==> config.mk <==
export PLATFORM = asap7
export DESIGN_NAME = hps_bridge_ctrl_flat
export DESIGN_NICKNAME = d
export VERILOG_FILES = /design/src/rtl/hps_bridge_ctrl_if.sv /design/src/rtl/hps_bridge_ctrl.sv /design/src/flat_wrapper.sv
export SDC_FILE = /design/constraint.sdc
export NUM_CORES = 2
export LEC_CHECK = 0
export ABC_AREA = 0
export BUFFER_PORTS_ARGS = -buffer_cell BUFx2_ASAP7_75t_R
export CORE_MARGIN = 1
export CORE_UTILIZATION = 43
export CORNER = BC
export DETAILED_ROUTE_END_ITERATION = 6
export SYNTH_ARGS = -nofsm -noshare
export SYNTH_HDL_FRONTEND = slang
export SYNTH_SLANG_ARGS = --single-unit
==> constraint.sdc <==
# times in ps, capacitances in fF
create_clock -name clk_clk -period 670 [get_ports clk_clk]
set_input_delay 0 -clock clk_clk [delete_from_list [all_inputs] [get_ports clk_clk]]
set_output_delay 0 -clock clk_clk [all_outputs]
set_load 0.5 [all_outputs]
==> src/rtl/hps_bridge_ctrl_if.sv <==
// Bus bundle between the HPS PIO bridge, the HPS side and the recognition datapath.
// The slave modport is the bridge controller; the master modport is everything around it.
interface hps_bridge_ctrl_if;
  logic [31:0]  hps_cmd;
  logic [127:0] rx_data;
  logic         rx_data_ready;
  logic         rx_ack;
  logic [127:0] tx_data;
  logic         tx_read_request;
  logic         tx_ack;
  logic [127:0] s_data;
  logic         s_valid;
  logic         s_ready;
  logic [127:0] r_data;
  logic         r_valid;
  logic         r_ready;
  logic [31:0]  status;

  modport slave (
    input  hps_cmd, rx_data, rx_data_ready, tx_read_request, s_ready, r_data, r_valid,
    output rx_ack, tx_data, tx_ack, s_data, s_valid, r_ready, status
  );

  modport master (
    output hps_cmd, rx_data, rx_data_ready, tx_read_request, s_ready, r_data, r_valid,
    input  rx_ack, tx_data, tx_ack, s_data, s_valid, r_ready, status
  );
endinterface

==> src/rtl/hps_bridge_ctrl.sv <==
// HPS<->FPGA 128-bit PIO bridge sequencer: command decode, 4-phase RX/TX handshakes, result FIFO.
// Optional handshake watchdog enabled by defining HPS_BRIDGE_WDOG_EN.
module hps_bridge_ctrl #(
  parameter int TX_DEPTH    = 8,
  parameter int WDOG_CYCLES = 4096
) (
  input  logic              clk_clk,
  input  logic              reset_reset,
  hps_bridge_ctrl_if.slave  bus
);
  localparam int AW = $clog2(TX_DEPTH);
  localparam int CW = AW + 1;

  if (TX_DEPTH < 2 || TX_DEPTH > 128 || (TX_DEPTH & (TX_DEPTH - 1)) != 0 || WDOG_CYCLES < 2)
  begin : g_bad_param
    $error("hps_bridge_ctrl: illegal TX_DEPTH or WDOG_CYCLES");
  end

  typedef enum logic {RX_IDLE, RX_WAIT} rx_state_t;
  typedef enum logic {TX_IDLE, TX_WAIT} tx_state_t;

  logic [1:0]    meta_reg, sync_reg;
  logic          rx_sync, tx_sync;
  logic [31:0]   cmd_q1_reg, cmd_q2_reg;
  logic [7:0]    last_tag_reg, last_tag_next;
  logic          running_reg, running_next;
  logic          wdog_err_reg, wdog_err_next;
  rx_state_t     rx_state_reg, rx_state_next;
  tx_state_t     tx_state_reg, tx_state_next;
  logic [127:0]  s_data_reg, s_data_next;
  logic          s_valid_reg, s_valid_next;
  logic          rx_ack_reg, rx_ack_next;
  logic [7:0]    rx_cnt_reg, rx_cnt_next;
  logic [127:0]  tx_data_reg;
  logic          tx_ack_reg, tx_ack_next;
  logic [AW-1:0] wr_ptr_reg, wr_ptr_next, rd_ptr_reg, rd_ptr_next;
  logic [CW-1:0] count_reg, count_next;
  logic          pop_skip_reg, pop_skip_next;
  logic          r_ready_reg, r_ready_next;
  logic [31:0]   status_reg, status_next;
  logic          cmd_exec, flush, push_en, pop_en, tx_load;
  logic          rx_timeout, tx_timeout, rx_block, tx_block;
  logic [127:0]  tx_mem [TX_DEPTH];

  assign rx_sync = sync_reg[0];
  assign tx_sync = sync_reg[1];

`ifdef HPS_BRIDGE_WDOG_EN
  localparam int WW = $clog2(WDOG_CYCLES + 1);
  logic [WW-1:0] rx_wd_reg, tx_wd_reg;
  logic          rx_block_reg, tx_block_reg;

  assign rx_timeout = (rx_state_reg == RX_WAIT) && (rx_wd_reg == WW'(WDOG_CYCLES - 1));
  assign tx_timeout = (tx_state_reg == TX_WAIT) && (tx_wd_reg == WW'(WDOG_CYCLES - 1));
  assign rx_block   = rx_block_reg;
  assign tx_block   = tx_block_reg;

  // After a timeout the HPS must drop its level before a new handshake may start.
  always_ff @(posedge clk_clk or posedge reset_reset) begin
    if (reset_reset) begin
      rx_wd_reg    <= '0;
      tx_wd_reg    <= '0;
      rx_block_reg <= 1'b0;
      tx_block_reg <= 1'b0;
    end else begin
      rx_wd_reg <= (rx_state_reg == RX_WAIT && !rx_timeout) ? rx_wd_reg + 1'b1 : '0;
      tx_wd_reg <= (tx_state_reg == TX_WAIT && !tx_timeout) ? tx_wd_reg + 1'b1 : '0;
      if (rx_timeout)   rx_block_reg <= 1'b1;
      else if (!rx_sync) rx_block_reg <= 1'b0;
      if (tx_timeout)   tx_block_reg <= 1'b1;
      else if (!tx_sync) tx_block_reg <= 1'b0;
    end
  end
`else
  assign rx_timeout = 1'b0;
  assign tx_timeout = 1'b0;
  assign rx_block   = 1'b0;
  assign tx_block   = 1'b0;
`endif

  assign cmd_exec = (cmd_q1_reg == cmd_q2_reg) && (cmd_q2_reg[31:24] != last_tag_reg);
  assign flush    = cmd_exec && (cmd_q2_reg[7:0] == 8'h03);

  always_comb begin
    last_tag_next = last_tag_reg;
    running_next  = running_reg;
    wdog_err_next = wdog_err_reg;
    rx_state_next = rx_state_reg;
    tx_state_next = tx_state_reg;
    s_data_next   = s_data_reg;
    s_valid_next  = s_valid_reg;
    rx_ack_next   = rx_ack_reg;
    rx_cnt_next   = rx_cnt_reg;
    tx_ack_next   = tx_ack_reg;
    wr_ptr_next   = wr_ptr_reg;
    rd_ptr_next   = rd_ptr_reg;
    count_next    = count_reg;
    pop_skip_next = pop_skip_reg;
    tx_load       = 1'b0;
    pop_en        = 1'b0;
    push_en       = 1'b0;

    if (cmd_exec) begin
      last_tag_next = cmd_q2_reg[31:24];
      case (cmd_q2_reg[7:0])
        8'h01:   running_next  = 1'b1;
        8'h02:   running_next  = 1'b0;
        8'h04:   wdog_err_next = 1'b0;
        default: ;
      endcase
    end
    if (rx_timeout || tx_timeout) wdog_err_next = 1'b1;

    if (s_valid_reg && bus.s_ready) s_valid_next = 1'b0;
    case (rx_state_reg)
      RX_IDLE: if (running_reg && rx_sync && !s_valid_reg && !rx_block) begin
        rx_state_next = RX_WAIT;
        s_data_next   = bus.rx_data;
        s_valid_next  = 1'b1;
        rx_ack_next   = 1'b1;
        rx_cnt_next   = rx_cnt_reg + 8'd1;
      end
      RX_WAIT: if (!rx_sync || rx_timeout) begin
        rx_state_next = RX_IDLE;
        rx_ack_next   = 1'b0;
      end
    endcase
    if (flush) s_valid_next = 1'b0;

    case (tx_state_reg)
      TX_IDLE: if (tx_sync && count_reg != '0 && !tx_block) begin
        tx_state_next = TX_WAIT;
        tx_ack_next   = 1'b1;
        tx_load       = 1'b1;
      end
      TX_WAIT: if (!tx_sync || tx_timeout) begin
        tx_state_next = TX_IDLE;
        tx_ack_next   = 1'b0;
        pop_en        = !tx_timeout && !pop_skip_reg && !flush;
        pop_skip_next = 1'b0;
      end
    endcase
    // A handshake that survives a flush must not pop the entry it was serving.
    if (flush && tx_state_next == TX_WAIT) pop_skip_next = 1'b1;

    if (flush) begin
      rd_ptr_next = wr_ptr_reg;
      count_next  = '0;
    end else begin
      push_en = bus.r_valid && r_ready_reg;
      if (push_en) wr_ptr_next = wr_ptr_reg + 1'b1;
      if (pop_en)  rd_ptr_next = rd_ptr_reg + 1'b1;
      count_next = count_reg + CW'(push_en) - CW'(pop_en);
    end

    r_ready_next = (count_next != CW'(TX_DEPTH));
    status_next  = {last_tag_next, 8'(count_next), rx_cnt_next, 4'b0000,
                    wdog_err_next, (count_next != '0), s_valid_next, running_next};
  end

  always_ff @(posedge clk_clk or posedge reset_reset) begin
    if (reset_reset) begin
      meta_reg     <= '0;
      sync_reg     <= '0;
      cmd_q1_reg   <= '0;
      cmd_q2_reg   <= '0;
      last_tag_reg <= '0;
      running_reg  <= 1'b0;
      wdog_err_reg <= 1'b0;
      rx_state_reg <= RX_IDLE;
      tx_state_reg <= TX_IDLE;
      s_data_reg   <= '0;
      s_valid_reg  <= 1'b0;
      rx_ack_reg   <= 1'b0;
      rx_cnt_reg   <= '0;
      tx_ack_reg   <= 1'b0;
      wr_ptr_reg   <= '0;
      rd_ptr_reg   <= '0;
      count_reg    <= '0;
      pop_skip_reg <= 1'b0;
      r_ready_reg  <= 1'b0;
      status_reg   <= '0;
    end else begin
      meta_reg     <= {bus.tx_read_request, bus.rx_data_ready};
      sync_reg     <= meta_reg;
      cmd_q1_reg   <= bus.hps_cmd;
      cmd_q2_reg   <= cmd_q1_reg;
      last_tag_reg <= last_tag_next;
      running_reg  <= running_next;
      wdog_err_reg <= wdog_err_next;
      rx_state_reg <= rx_state_next;
      tx_state_reg <= tx_state_next;
      s_data_reg   <= s_data_next;
      s_valid_reg  <= s_valid_next;
      rx_ack_reg   <= rx_ack_next;
      rx_cnt_reg   <= rx_cnt_next;
      tx_ack_reg   <= tx_ack_next;
      wr_ptr_reg   <= wr_ptr_next;
      rd_ptr_reg   <= rd_ptr_next;
      count_reg    <= count_next;
      pop_skip_reg <= pop_skip_next;
      r_ready_reg  <= r_ready_next;
      status_reg   <= status_next;
    end
  end

  always_ff @(posedge clk_clk) begin
    if (push_en) tx_mem[wr_ptr_reg] <= bus.r_data;
  end

  always_ff @(posedge clk_clk or posedge reset_reset) begin
    if (reset_reset)  tx_data_reg <= '0;
    else if (tx_load) tx_data_reg <= tx_mem[rd_ptr_reg];
  end

  assign bus.rx_ack  = rx_ack_reg;
  assign bus.s_data  = s_data_reg;
  assign bus.s_valid = s_valid_reg;
  assign bus.tx_data = tx_data_reg;
  assign bus.tx_ack  = tx_ack_reg;
  assign bus.r_ready = r_ready_reg;
  assign bus.status  = status_reg;
endmodule

==> src/flat_wrapper.sv <==
// flat-port wrapper written by rule: the top's interface ports become plain ports
module hps_bridge_ctrl_flat 
#(
  parameter int TX_DEPTH    = 8,
  parameter int WDOG_CYCLES = 4096
)
  (clk_clk, reset_reset, bus_hps_cmd, bus_rx_data, bus_rx_data_ready, bus_tx_read_request, bus_s_ready, bus_r_data, bus_r_valid, bus_rx_ack, bus_tx_data, bus_tx_ack, bus_s_data, bus_s_valid, bus_r_ready, bus_status);
  hps_bridge_ctrl_if bus_i ();
  input  logic clk_clk;
  input  logic reset_reset;
  input wire logic [$bits(bus_i.hps_cmd)-1:0] bus_hps_cmd;
  input wire logic [$bits(bus_i.rx_data)-1:0] bus_rx_data;
  input wire logic [$bits(bus_i.rx_data_ready)-1:0] bus_rx_data_ready;
  input wire logic [$bits(bus_i.tx_read_request)-1:0] bus_tx_read_request;
  input wire logic [$bits(bus_i.s_ready)-1:0] bus_s_ready;
  input wire logic [$bits(bus_i.r_data)-1:0] bus_r_data;
  input wire logic [$bits(bus_i.r_valid)-1:0] bus_r_valid;
  output wire logic [$bits(bus_i.rx_ack)-1:0] bus_rx_ack;
  output wire logic [$bits(bus_i.tx_data)-1:0] bus_tx_data;
  output wire logic [$bits(bus_i.tx_ack)-1:0] bus_tx_ack;
  output wire logic [$bits(bus_i.s_data)-1:0] bus_s_data;
  output wire logic [$bits(bus_i.s_valid)-1:0] bus_s_valid;
  output wire logic [$bits(bus_i.r_ready)-1:0] bus_r_ready;
  output wire logic [$bits(bus_i.status)-1:0] bus_status;
  assign bus_i.hps_cmd = bus_hps_cmd;
  assign bus_i.rx_data = bus_rx_data;
  assign bus_i.rx_data_ready = bus_rx_data_ready;
  assign bus_i.tx_read_request = bus_tx_read_request;
  assign bus_i.s_ready = bus_s_ready;
  assign bus_i.r_data = bus_r_data;
  assign bus_i.r_valid = bus_r_valid;
  assign bus_rx_ack = bus_i.rx_ack;
  assign bus_tx_data = bus_i.tx_data;
  assign bus_tx_ack = bus_i.tx_ack;
  assign bus_s_data = bus_i.s_data;
  assign bus_s_valid = bus_i.s_valid;
  assign bus_r_ready = bus_i.r_ready;
  assign bus_status = bus_i.status;
  hps_bridge_ctrl #(.TX_DEPTH(TX_DEPTH), .WDOG_CYCLES(WDOG_CYCLES)) u_core (.clk_clk(clk_clk), .reset_reset(reset_reset), .bus(bus_i));
endmodule
==> metrics.md <==
| Metric | Value |
|---|---|
| Status | `complete, but fails checks` |
| Violations in the final reports | `max-slew violations` |
| Final setup TNS | `0 ps` |
| HPWL after detailed placement | `13.68 mm` |
| Synth async-reset ratio | `25.96%` |
| Simple-gate area share of the yosys netlist | `20.79%` |
| Yosys Warn Count | `1` |
| Final ANT Viol Nets | `0` |
| Synth cell types | `28` |
| Post-CTS Setup Bufs | `0` |
| Max Fclk | `1.891 GHz` |
| Top_reg_cell synth | `DFFHQNx1` |
| PwrDens | `14290 nW/um^2` |
| Period utilization | `78.94%` |
| Ant. Diodes | `0` |
| CP Buf/Inv Count | `2` |
| Post-synthesis compound-gate area fraction | `20.03%` |
| Yosys reg bits | `1383` |
| Endpoints failing setup | `0` |
| Critical path data arrival time | `603 ps` |
| Core Rows | `171` |
| Dominant cells by area after synthesis | `DFFHQNx1 (32%), DFFASRHQNx1 (15%), OA21x2 (8.6%)` |
| DP Cell Count | `8211` |
| Critical path's largest stage delay | `85 ps` |
| Crit path time final | `528.9 ps` |
| Sequential area share after synthesis | `46.73%` |
| CP startpoint kind | `flip-flop` |
| Die area | `2353 sq um` |
| Avg WL per Cell | `2.629 microns` |
| Synth-to-layout area growth | `25.43%` |
| Core area | `2144 sq um` |
| HP Class | `input pin to flip-flop` |
| Die Width | `48.51 microns` |
| Drt first pass iters | `4` |
| Clock slew at reported path FFs | `16 ps` |
| Fraction of layout cells with a size suffix above 1 | `43.18%` |
| Post-route insts no fill | `10531` |
| Slowest stage cell, crit path | `AND3x4` |
| CP max FO | `93` |
| CTS tree | `done` |
| Resize count post-CTS | `0` |
| # clock sinks | `1383` |
| Placer Congestion | `0.5537` |
| # hold bufs at CTS | `1674` |
| Total track usage | `12.89%` |
| Adder-cell share of the synthesized area | `0.02194%` |
| Global route overflow | `0` |
| Largest family of logic cells by synthesized area | `simple AND/OR/NAND/NOR gates` |
| Yosys top cell area share | `32.10%` |
| Htree depth | `3` |
| CTS max path bufs | `3` |
| Lkg Pwr | `0.6762 uW` |
| Cells after synthesis | `7408` |
| Worst path top cell family by delay | `simple AND/OR/NAND/NOR gates` |
| Worst slew pin tran | `395.6 ps` |
| Ports | `586` |
| Worst path cell trace | `XNOR2x2 -> AND4x1 -> AND5x1 -> AND4x1 -> AOI211x1 -> BUFx3 -> AND3x4 -> BUFx3 -> OA21x2` |
| Mapped Avg Cell Area | `0.1256 sq um` |
| CP Class | `flip-flop to flip-flop` |
| WL final | `27.68 mm` |
| Num CTS Buffers | `74` |
| Drt first-iter violations | `1923` |
| Hold Vio Cnt, Final | `0` |
| Max reg flops | `1024` |
| Post-synth top area cell | `DFFHQNx1` |
| Starting density of the core | `43.39%` |
| Netlist Area Pre-Place | `930.3 sq um` |
| Worst VDD drop | `7.426 mV` |
| Final layout net count | `10336` |
| Clock Skew | `10.43 ps` |
| Max-slew headroom | `-23.63%` |
| Die Y | `48.51 microns` |
| Number of global-route vias before repair | `68725` |
| First-pass GRT wire length | `38.99 mm` |
| RSZ-0062 raised after global routing | `no` |
| Drt via density | `7.555` |
| Root Buffer | `BUFx16f` |
| XOR/XNOR Fraction of Synth Area | `0.9654%` |
| DR DRC count | `0` |
| Worst skew pair latency | `82 ps` |
| Port buffer count | `576` |
| Critical Path RT | `744 ps` |
| Largest net degree at the start of global routing | `158` |
| Final-report max-slew violation count | `104` |
| Worst setup EP type | `flip-flop` |
| Max-Cap Viols | `0` |
| Via count | `79564` |
==> final cells by class <==
| class | instances | area [sq um] |
|---|---|---|
| clock inverter | 19 | 1.779 |
| timing repair buffer | 2841 | 211.6 |
| multi-input combinational | 4020 | 390.0 |
| sequential | 1383 | 434.7 |
| tap | 428 | 12.48 |
| clock buffer | 119 | 40.93 |
| fill | 10951 | 977.3 |
| tie | 368 | 16.10 |
| inverter | 1353 | 59.34 |
==> routing by layer <==
metal	wire length [microns]	up-vias	track usage, %	share of wire, %
M7	4	-	0	0.014
M6	0	2	0	0
M5	755	4	2.345	2.7
M4	2981	709	2.544	11
M3	13590	5716	26.31	49
M2	10350	43743	31.63	37
M1	-	29390	-	-
==> cell usage after synthesis (2+ instances only) <==
library cell / number
OR3x1: 645
XOR2x2: 8
NOR2x1: 13
OR4x1: 261
XNOR2x2: 48
OR2x2: 3
AND4x1: 142
AO21x1: 520
OA211x2: 513
DFFASRHQNx1: 359
DFFHQNx1: 1024
NAND2x1: 661
AND2x2: 9
AND3x1: 394
OA21x2: 782
AND5x1: 8
BUFx2: 649
INVx1: 1353
OR5x1: 2
OAI21x1: 6
==> report_power, final <==
group | leakage (uW) | switching [uW] | internal, uW
Sequential | 0.194 | 629 | 5350
Combinational | 0.440 | 3800 | 3900
Clock | 0.0429 | 1170 | 1820
==> cells in the final DEF (no fill, tap or decap), drive strengths merged <==
cell type / instances
AND2: 9
AND3: 394
AND4: 142
AND5: 8
AO21: 520
AO211: 1
AO22: 1
AOI211: 1
BUF: 2960
CKINVDC: 1
DFFASRHQN: 359
DFFHQN: 1024
FA: 1
INV: 1371
NAND2: 661
NOR2: 13
NOR3: 1
OA21: 782
OA211: 513
OAI21: 6
OR2: 3
OR3: 645
OR4: 261
OR5: 2
TIEHI: 359
TIELO: 9
XNOR2: 48
XOR2: 8
==> cells by family after synthesis <==
logic type / after synthesis
DFF: 1383
buffers and inverters: 2003
and+or+nand+nor: 2139
xor gates and xnor gates: 56
AOI/OAI and AO/OA: 1824
other: 2
adders and majority gates: 1
==> stage by stage <==
step | setup WS [ps] | total power, uW | instance area, sq um | util, % | hold WS, ps
after floorplan | 329.5 | 12210 | 946.3 | - | -9.972
after global placement | 174.9 | 13140 | 964.8 | 45.00 | 1.153
after detailed placement | 174.1 | 13180 | 964.8 | 45.00 | 1.207
after CTS | 171.4 | 16500 | 1130 | 52.68 | -50.99
after global routing | 135.6 | 17130 | 1167 | 54.42 | -4.021
final | 141.1 | 16670 | 1167 | 54.42 | 5.096
==> worst paths after layout <==
check	slack [ps]	startpoint	depth (start not counted)	to
max	141	u_core.cmd_q2_reg[1]	9	u_core.tx_mem[6][22]
min	5	bus_rx_data[1]	8	u_core.bus.s_data[1]
max reg2reg	141	u_core.cmd_q2_reg[1]	9	u_core.tx_mem[6][22]
min reg2reg	24	u_core.meta_reg[0]	1	u_core.sync_reg[0]
max in group asynchronous	427	reset_reset	10	u_core.cmd_q1_reg[19]
min in group asynchronous	15	reset_reset	9	u_core.bus.tx_data[33]
==> worst reg2reg max path: stages (launching register included) <==
cell	delay (ps)
DFFASRHQNx1	56
XNOR2x2	27
AND4x1	22
AND5x1	33
AND4x1	34
AOI211x1	19
BUFx3	40
AND3x4	113
BUFx3	130
OA21x2	48
(Power assumes the default switching activity.)
